## src/rtl/riscv_pkg.sv

```systemverilog
// Shared types and constants for the common data bus arbiter.
// Module parameters mirror the defaults held here.
package riscv_pkg;

    localparam int NFU       = 3;
    localparam int CDB_WIDTH = 31;
    localparam int CDB_ROB   = 2;

    typedef struct packed {
        logic [CDB_WIDTH:0] result;
        logic [CDB_ROB:0]   rob;
    } cdb_entry_t;

endpackage

```

## src/rtl/cdb_fifo.sv

```systemverilog
// Two-entry completion buffer for one functional unit.
// Clear empties the buffer and wins over push and pop.
module cdb_fifo
    import riscv_pkg::*;
#(
    parameter int DW = $bits(cdb_entry_t)
) (
    input  logic          clk,
    input  logic          rst_n,
    input  logic          clear,
    input  logic          push,
    input  logic          pop,
    input  logic [DW-1:0] din,
    output logic [1:0]    count,
    output logic [DW-1:0] head
);

    logic [DW-1:0] mem [2];
    logic          wr_ptr;
    logic          rd_ptr;
    logic          do_push;
    logic          do_pop;

    assign do_push = push && (count != 2'd2) && !clear;
    assign do_pop  = pop && (count != 2'd0) && !clear;
    assign head    = mem[rd_ptr];

    always_ff @(posedge clk or negedge rst_n) begin
        if (!rst_n) begin
            wr_ptr <= 1'b0;
            rd_ptr <= 1'b0;
            count  <= 2'd0;
        end else if (clear) begin
            wr_ptr <= 1'b0;
            rd_ptr <= 1'b0;
            count  <= 2'd0;
        end else begin
            if (do_push) wr_ptr <= ~wr_ptr;
            if (do_pop)  rd_ptr <= ~rd_ptr;
            count <= count + {1'b0, do_push} - {1'b0, do_pop};
        end
    end

    // Storage needs no reset: count gates every read of it.
    always_ff @(posedge clk) begin
        if (do_push) mem[wr_ptr] <= din;
    end

endmodule

```

## src/rtl/cdb_arbiter.sv

```systemverilog
// Round-robin arbiter that funnels functional-unit results
// onto a registered common data bus broadcast.
module cdb_arbiter
    import riscv_pkg::*;
#(
    parameter int WIDTH = riscv_pkg::CDB_WIDTH,
    parameter int ROB   = riscv_pkg::CDB_ROB,
    parameter int NFU   = riscv_pkg::NFU,
    localparam int SW   = (NFU > 1) ? $clog2(NFU) : 1
) (
    input  logic                      clk,
    input  logic                      globalReset,
    input  logic [NFU-1:0]            fuValid,
    input  logic [NFU-1:0][WIDTH:0]   fuResult,
    input  logic [NFU-1:0][ROB:0]     fuRob,
    output logic [NFU-1:0]            fuReady,
    input  logic                      clear,
    input  logic                      cdbStall,
    output logic                      cdbValid,
    output logic [WIDTH:0]            cdbResult,
    output logic [ROB:0]              cdbRob,
    output logic [SW-1:0]             cdbSrc
);

    localparam int DW = WIDTH + ROB + 2;

    typedef struct packed {
        logic [WIDTH:0] result;
        logic [ROB:0]   rob;
    } entry_t;

    logic [NFU-1:0][1:0] count;
    entry_t [NFU-1:0]    head;
    logic [NFU-1:0]      busy;
    logic [NFU-1:0]      push;
    logic [NFU-1:0]      pop;
    logic [SW-1:0]       rr_ptr;
    logic [SW-1:0]       win;
    logic [SW-1:0]       nxt;
    logic                found;
    logic                advance;
    logic                grant;

    // Scan downward so the lowest offset from ptr is the last hit.
    function automatic logic [SW:0] rr_pick(
        input logic [NFU-1:0] req,
        input logic [SW-1:0]  ptr
    );
        logic [SW:0]   r;
        logic [SW-1:0] j;
        r = '0;
        for (int k = NFU - 1; k >= 0; k--) begin
            j = SW'((int'(ptr) + k) % NFU);
            if (req[j]) r = {1'b1, j};
        end
        return r;
    endfunction

    always_comb begin
        busy    = '0;
        fuReady = '0;
        for (int i = 0; i < NFU; i++) begin
            busy[i]    = count[i] != 2'd0;
            fuReady[i] = count[i] != 2'd2;
        end
    end

    assign push           = fuValid & fuReady;
    assign {found, win}   = rr_pick(busy, rr_ptr);
    assign advance        = !cdbValid || !cdbStall;
    assign grant          = advance && found && !clear;
    assign nxt            = (win == SW'(NFU - 1)) ? '0 : win + 1'b1;

    for (genvar i = 0; i < NFU; i++) begin : g_fifo
        assign pop[i] = grant && (win == SW'(i));

        cdb_fifo #(
            .DW (DW)
        ) u_fifo (
            .clk   (clk),
            .rst_n (globalReset),
            .clear (clear),
            .push  (push[i]),
            .pop   (pop[i]),
            .din   ({fuResult[i], fuRob[i]}),
            .count (count[i]),
            .head  (head[i])
        );
    end

    always_ff @(posedge clk or negedge globalReset) begin
        if (!globalReset) begin
            cdbValid  <= 1'b0;
            cdbResult <= '0;
            cdbRob    <= '0;
            cdbSrc    <= '0;
            rr_ptr    <= '0;
        end else if (clear) begin
            cdbValid <= 1'b0;
            rr_ptr   <= '0;
        end else if (advance) begin
            if (found) begin
                cdbValid  <= 1'b1;
                cdbResult <= head[win].result;
                cdbRob    <= head[win].rob;
                cdbSrc    <= win;
                rr_ptr    <= nxt;
            end else begin
                cdbValid <= 1'b0;
            end
        end
    end

endmodule

```

## config.mk

```make
export PLATFORM = asap7
export DESIGN_NAME = cdb_arbiter
export DESIGN_NICKNAME = d
export VERILOG_FILES = /design/src/rtl/riscv_pkg.sv /design/src/rtl/cdb_fifo.sv /design/src/rtl/cdb_arbiter.sv
export SDC_FILE = /design/constraint.sdc
export NUM_CORES = 1
export LEC_CHECK = 0
export BUFFER_PORTS_ARGS = -buffer_cell BUFx2_ASAP7_75t_R
export CAP_MARGIN = 15
export CORE_ASPECT_RATIO = 0.5
export CORE_MARGIN = 1
export CORE_UTILIZATION = 35
export CORNER = BC
export CTS_BUF_LIST = BUFx16f_ASAP7_75t_R
export DETAILED_ROUTE_END_ITERATION = 7
export GPL_TIMING_DRIVEN = 0
export HOLD_SLACK_MARGIN = 12.0
export PLACE_DENSITY = 0.62
export SLEW_MARGIN = 20
export SYNTH_ARGS = -nofsm -noshare
export SYNTH_HDL_FRONTEND = slang
export SYNTH_SLANG_ARGS = --single-unit
```

## constraint.sdc

```tcl
# times in ps, capacitances in fF
create_clock -name clk -period 220 [get_ports clk]
set_input_delay 33 -clock clk [delete_from_list [all_inputs] [get_ports clk]]
set_output_delay 33 -clock clk [all_outputs]
set_load 5 [all_outputs]
```

# Word level (Yosys, flattened, before mapping)
# Memory sizes are Yosys's and may differ from the RTL's.
# Cells that the tools add are included.
word_totals:
  register_bits: 52
  mem_bits_rw: 210
  inputBits: 112
  memories: 3
mem_list:
  columns: ["memory", "depth", "width", "read_ports", "rd_clocked_by_memory_dff", "write_ports", "line", "source"]
  rows:
  - ["g_fifo[0].u_fifo.mem", 2, 35, 1, 0, 1, "cdb_fifo.sv:18", "logic [DW-1:0] mem [2];"]
  - ["g_fifo[1].u_fifo.mem", 2, 35, 1, 0, 1, "cdb_fifo.sv:18", null]
  - ["g_fifo[2].u_fifo.mem", 2, 35, 1, 0, 1, "cdb_fifo.sv:18", null]
op_classes:
  n_addsub: 9
  n_div: 3
  order_cmp: 4
  n_eq_ne: 5
  mux: 39
  bitwise_logic: 8
  reduce_logical: 35
op_table:
  columns: ["cell", "n"]
  rows:
  - ["35-bit binary-select mux with 2-bit select", 1]
  - ["32-bit by 3-bit remainder unit with 32-bit output, second input constant", 2]
  - ["35-bit 2-to-1 mux", 1]
  - ["3-bit by 3-bit remainder unit with 32-bit output, second input constant", 1]
  - ["1-bit 2-to-1 mux", 24]
  - ["2-bit nonzero test", 11]
  - ["1-bit logical AND", 17]
  - ["2-bit 2-to-1 mux", 7]
  - ["2-bit by 3-bit less-than comparator with 1-bit output, second input constant", 4]
  - ["3-bit 2-to-1 mux", 3]
  - ["1-bit inverter", 7]
  - ["2-bit by 1-bit adder with 2-bit output", 3]
  - ["1-bit binary-select mux with 2-bit select", 3]
  - ["2-bit inequality test, second input constant", 3]
  - ["2-bit by 1-bit subtractor with 2-bit output", 3]
  - ["2-bit by 1-bit adder with 3-bit output, second input constant", 1]
  - ["2-bit by 2-bit adder with 3-bit output, second input constant", 1]
  - ["3-bit bitwise AND", 1]
  - ["1-bit zero test", 3]
  - ["3-bit AND reduction", 1]
  - ["2-bit by 1-bit adder with 2-bit output, second input constant", 1]
  - ["2-bit by 1-bit == test with 1-bit output, second input constant", 1]
  - ["2-bit == test, second input constant", 1]
  - ["2-bit zero test", 1]
  - ["2 further kinds", 2]

# Logic depth before layout (Yosys ltp)
logic_depth:
  ltp_word: 14
  ltp_mapped: 8
  depth_no_buf: 6

# By module
# Synthesis repeated with hierarchy kept, for this count alone.
unflattened:
  hier_cells: 1555
  hier_area_um2: 192.325
modules_own_cells:
  columns: ["mod", "instances", "cells_each", "area_each_um2", "seq_area_each_um2"]
  rows:
  - ["cdb_fifo", 3, 410, 50.374, 21.928]
  - ["cdb_arbiter", 1, 325, 41.203, 15.163]

# Worst setup path before layout
# OpenSTA, ideal clock, no wires.
synth_path:
  kind: "register to register"
  from: "reg g_fifo[1].u_fifo.count[0]"
  to: "reg cdbResult[10]"
  arrival_ps: 219.5
  t_required_ps: 214.3
  slack_ps: -5.3
  path_stages_with_launch: 8
  n_path_buf: 2
  period_less_slack_ps: 225.3
  cell_sequence: "DFFASRHQNx1 > BUFx4f > AND4x2 > AOI221x1 > OA31x2 > BUFx3 > OA211x2 > AO221x1"
synth_via:
  elab_chain_len: 8
  elab_cells_between_ends: 13
  cone_classes: "mux: 11; reduce/logical: 2"
synth_rtl:
  columns: ["item", "line", "source"]
  rows:
  - ["start, declared", "cdb_fifo.sv:14", "output logic [1:0] count,"]
  - ["start signal, assigned", "cdb_fifo.sv:40", "count <= count + {1'b0, do_push} - {1'b0, do_pop};"]
  - ["2-bit nonzero test *", "cdb_arbiter.sv:63", "busy[i] = count[i] != 2'd0;"]
  - ["1-bit binary-select mux with 2-bit select", "cdb_arbiter.sv:54", "if (req[j]) r = {1'b1, j};"]
  - ["1-bit 2-to-1 mux (not written as such)", "cdb_arbiter.sv:54", null]
  - ["3-bit 2-to-1 mux (2 in a row)", "cdb_arbiter.sv:54", null]
  - ["3-bit 2-to-1 mux *", "cdb_arbiter.sv:54", null]
  - ["35-bit binary-select mux with 2-bit select", "cdb_arbiter.sv:104", "cdbResult <= head[win].result;"]
  - ["35-bit 2-to-1 mux", null, null]
  - ["end signal, assigned", "cdb_arbiter.sv:104", null]
  - ["end, declared", "cdb_arbiter.sv:20", "output logic [WIDTH:0] cdbResult,"]
# Mark *: on every way between the ends. The rest lies on a longest branch, timed or not. The select of a mux whose other input is x is not followed.
# A chain may end at the register's enable or synchronous reset.

# Worst setup path after layout
layout_path:
  from: "reg g_fifo[2].u_fifo.count[1]"
  to: "reg cdbResult[7]"
layout_via:
  elab_chain_len: 8
  elab_cells_between_ends: 13
  cone_classes: "mux: 11; reduce/logical: 2"
layout_rtl:
  columns: ["item", "line"]
  rows:
  - ["start, declared", "cdb_fifo.sv:14"]
  - ["start signal, assigned", "cdb_fifo.sv:40"]
  - ["2-bit nonzero test *", "cdb_arbiter.sv:63"]
  - ["1-bit binary-select mux with 2-bit select", "cdb_arbiter.sv:54"]
  - ["1-bit 2-to-1 mux (not written as such)", "cdb_arbiter.sv:54"]
  - ["3-bit 2-to-1 mux (2 in a row)", "cdb_arbiter.sv:54"]
  - ["3-bit 2-to-1 mux *", "cdb_arbiter.sv:54"]
  - ["35-bit binary-select mux with 2-bit select", "cdb_arbiter.sv:104"]
  - ["35-bit 2-to-1 mux", null]
# Marked as above.

==> flow_summary.ini <==
[status]
outcome = complete, but fails checks
violations = setup timing

[yosys]
synthXorXnorAreaFrac_pct = 0.832
ys_ff_latch = 262
async_flop_share_pct = 19.8
synth_compound_area_share_pct = 24.4
ys.flop_type = DFFHQNx1
ys_top_cells_by_area = DFFHQNx1 35%, AO21x1 14%, NOR2x1 11%
yosysWarnings = 1
netlist_instances = 1319
synth_cell_types = 33
yosysSeqAreaShare_pct = 46.7
synth_comb_area_leader = compound AO/OA/AOI/OAI gates
yosysTopAreaCellShare_pct = 35.3
avgSynthCellArea_um2 = 0.131
synthSimpleGateAreaFrac_pct = 20.4
synthAdderAreaFrac_pct = 0
synth_top_cell_by_area = DFFHQNx1
netlist_area_um2 = 173

[routing]
vias = 13288
wl_m2_um = 1680
wl_m3_um = 2100
drt-wirelength-per-cell_um = 2.19
vias_per_cell = 6.83
wl_m4_um = 313
routed_wl_um = 4260
ant_nets = 0
drc_errors = 0
drt_pre_antenna_iters = 4
drt-initial-drc-count = 271

[hold_path]
whs_path_depth = 4
hold_start = fuResult[90]
min_to = g_fifo[2].u_fifo.mem[1][29]
hp-class = input port to flop

[placed_design]
dp_hpwl_um = 3090
io_buffers = 151
gp_congestion = 0.563
post_dp_cell_area_um2 = 191
place_ws_ps = -35.7
dp.cells = 1667

[cts]
tritoncts = built
numCtsBuffers = 15
clock-root-buffer = BUFx16f
clock_latency_ps = 57
cts.clk_slew.worst_paths_ps = 15
clockBufferDepth = 3
htree_levels = 1
cts.sinks = 262

[floorplanning]
ios = 153
start_util_pct = 35.2
rows = 58
die_width_um = 33.5
core_area_um2 = 492
die_h_um = 17.7
dieArea_um2 = 594

[timing]
skew_ps = 6.80
max_freq_mhz = 4380
worst_pin_slew_ps = 189
slew_viol_final = 0
slew_headroom_pct = 41.0
setup_viol = 34
hold_slack_ps = 14.5
finalWorstSetupSlack_ps = -8.33
period_share_pct = 104
min_period_ps = 228
setup-tns-final_ps = -174
final_hold_viol_count = 0
rsz0062_at_grt = true

[power_and_ir_drop]
total_power_mw = 10.5
power_leakage_nw = 124
power_density_mw_per_mm2 = 48300
peakVddDrop_uv = 11900

[setup_path]
worstSetupPathType = flop to flop
cp-end-kind = flop
worst-r2r-setup-slack_ps = -8
crit_fanout = 5
critPathRequiredTime_ps = 259
critPathLaunchType = flop
rr_startpoint = g_fifo[2].u_fifo.count[1]
r2r-end = cdbResult[7]
r2r.worst_path.cells = 9
cp.arrival_ps = 268

[cells_and_area]
layout.nets = 1904
nFillCells = 2591
stdcell_count = 1946
fin_util_pct = 44.1
multi_input_area_um2 = 79.7
drive_gt1_share_pct = 38.5
diodes = 0
syn_to_final_growth_pct = 25.0
regArea_um2 = 80.9
fin_area_um2 = 217

[global_route]
grt_pass1_wl_um = 6370
gr-total-overflow = 0
grt_pass1_vias = 12214
grt_max_degree = 53
track_usage_pct = 8.46

[flow_run]
cap_violations = 0
flip-flops by register name, summed over array words and instances, names as in the netlist:
register,flops
g_fifo.u_fifo.mem,210
cdbResult,32
g_fifo.u_fifo.count,6
cdbRob,3
g_fifo.u_fifo.rd_ptr,3
g_fifo.u_fifo.wr_ptr,3
cdbSrc,2
rr_ptr,2
cdbValid,1
worst max path at each step:
| stage | start | to | slack, ps |
|---|---|---|---|
| after CTS | g_fifo[2].u_fifo.count[1] | cdbResult[27] | -7 |
| after detailed placement | g_fifo[2].u_fifo.count[1] | cdbResult[18] | -36 |
| final | g_fifo[2].u_fifo.count[1] | cdbResult[7] | -8 |
| after global placement | g_fifo[0].u_fifo.count[0] | cdbResult[0] | -35 |
| after global routing | g_fifo[2].u_fifo.count[1] | cdbResult[7] | -14 |
| after floorplan | g_fifo[1].u_fifo.count[0] | cdbResult[0] | -4 |
power by group:
| part | switching [mW] | leakage, nW | internal, mW |
|---|---|---|---|
| clock network | 0.650 | 5.54 | 0.681 |
| logic | 2.46 | 80.0 | 2.77 |
| registers | 0.598 | 38.4 | 3.30 |
critical path, cell delays in order (launching register included):
cell         delay (ps)
DFFASRHQNx1          41
BUFx3                19
AND2x4               15
OR3x2                30
NAND3x2              15
BUFx6f               17
BUFx6f               14
OA211x2              23
OA31x2               20
AO21x1               13
cells in the final DEF, fill, tap and decap left out, types with 16 or more instances in the layout:
cell and instances:
BUFx2 453, AO21x1 283, NOR2x1 226, DFFHQNx1 210
INVx1 144, NAND2x1 100, OA211x2 74, DFFASRHQNx1 52
TIEHIx1 52, AND2x2 51, BUFx3 34, OA31x2 21
AO221x1 16, BUFx16f 16
cell families after synthesis:
kind of cell / count (synthesis)
xor gates and xnor gates: 9
buffers and inverters: 235
other: 1
and+or+nand+nor: 402
AOI/OAI and AO/OA: 410
DFF: 262
synth_stat cells (6+ instances only):
master and count:
AO21x1 283, NOR2x1 226, DFFHQNx1 210, INVx1 139, NAND2x1 101, BUFx2 90, OA211x2 74, AND2x2 53
DFFASRHQNx1 52, OA31x2 21, AO221x1 16, XNOR2x2 8, AND3x1 6, OA21x2 6, OR3x1 6
per-layer routing:
layer	global-route usage [%]	up-vias	share of wire, %
M6	0	0	0
M3	17.5	699	49
M4	1.58	178	7.3
M2	20.0	7216	39
M7	0	-	0
M5	2.09	0	3.9
M1	-	5195	-
final cells by class:
cell class,count,share of cell area (%)
flip-flops and latches,262,37.3
repair buffers,408,14.0
inverters,140,2.83
clock inverters,9,0.255
multi-input cells,821,36.7
clock buffers,16,2.37
plain buffers,92,3.44
tie cells,52,1.05
well taps,146,1.96
timing repair:
action                     CTS  global route
cloned                       4             1
hold buffers               228             2
pin swaps                   23            11
setup buffers               20             2
resized for setup           32            15
setup endpoints to repair   45           109
hold endpoints to repair   217             4
Power figures use the tool's default switching activity.
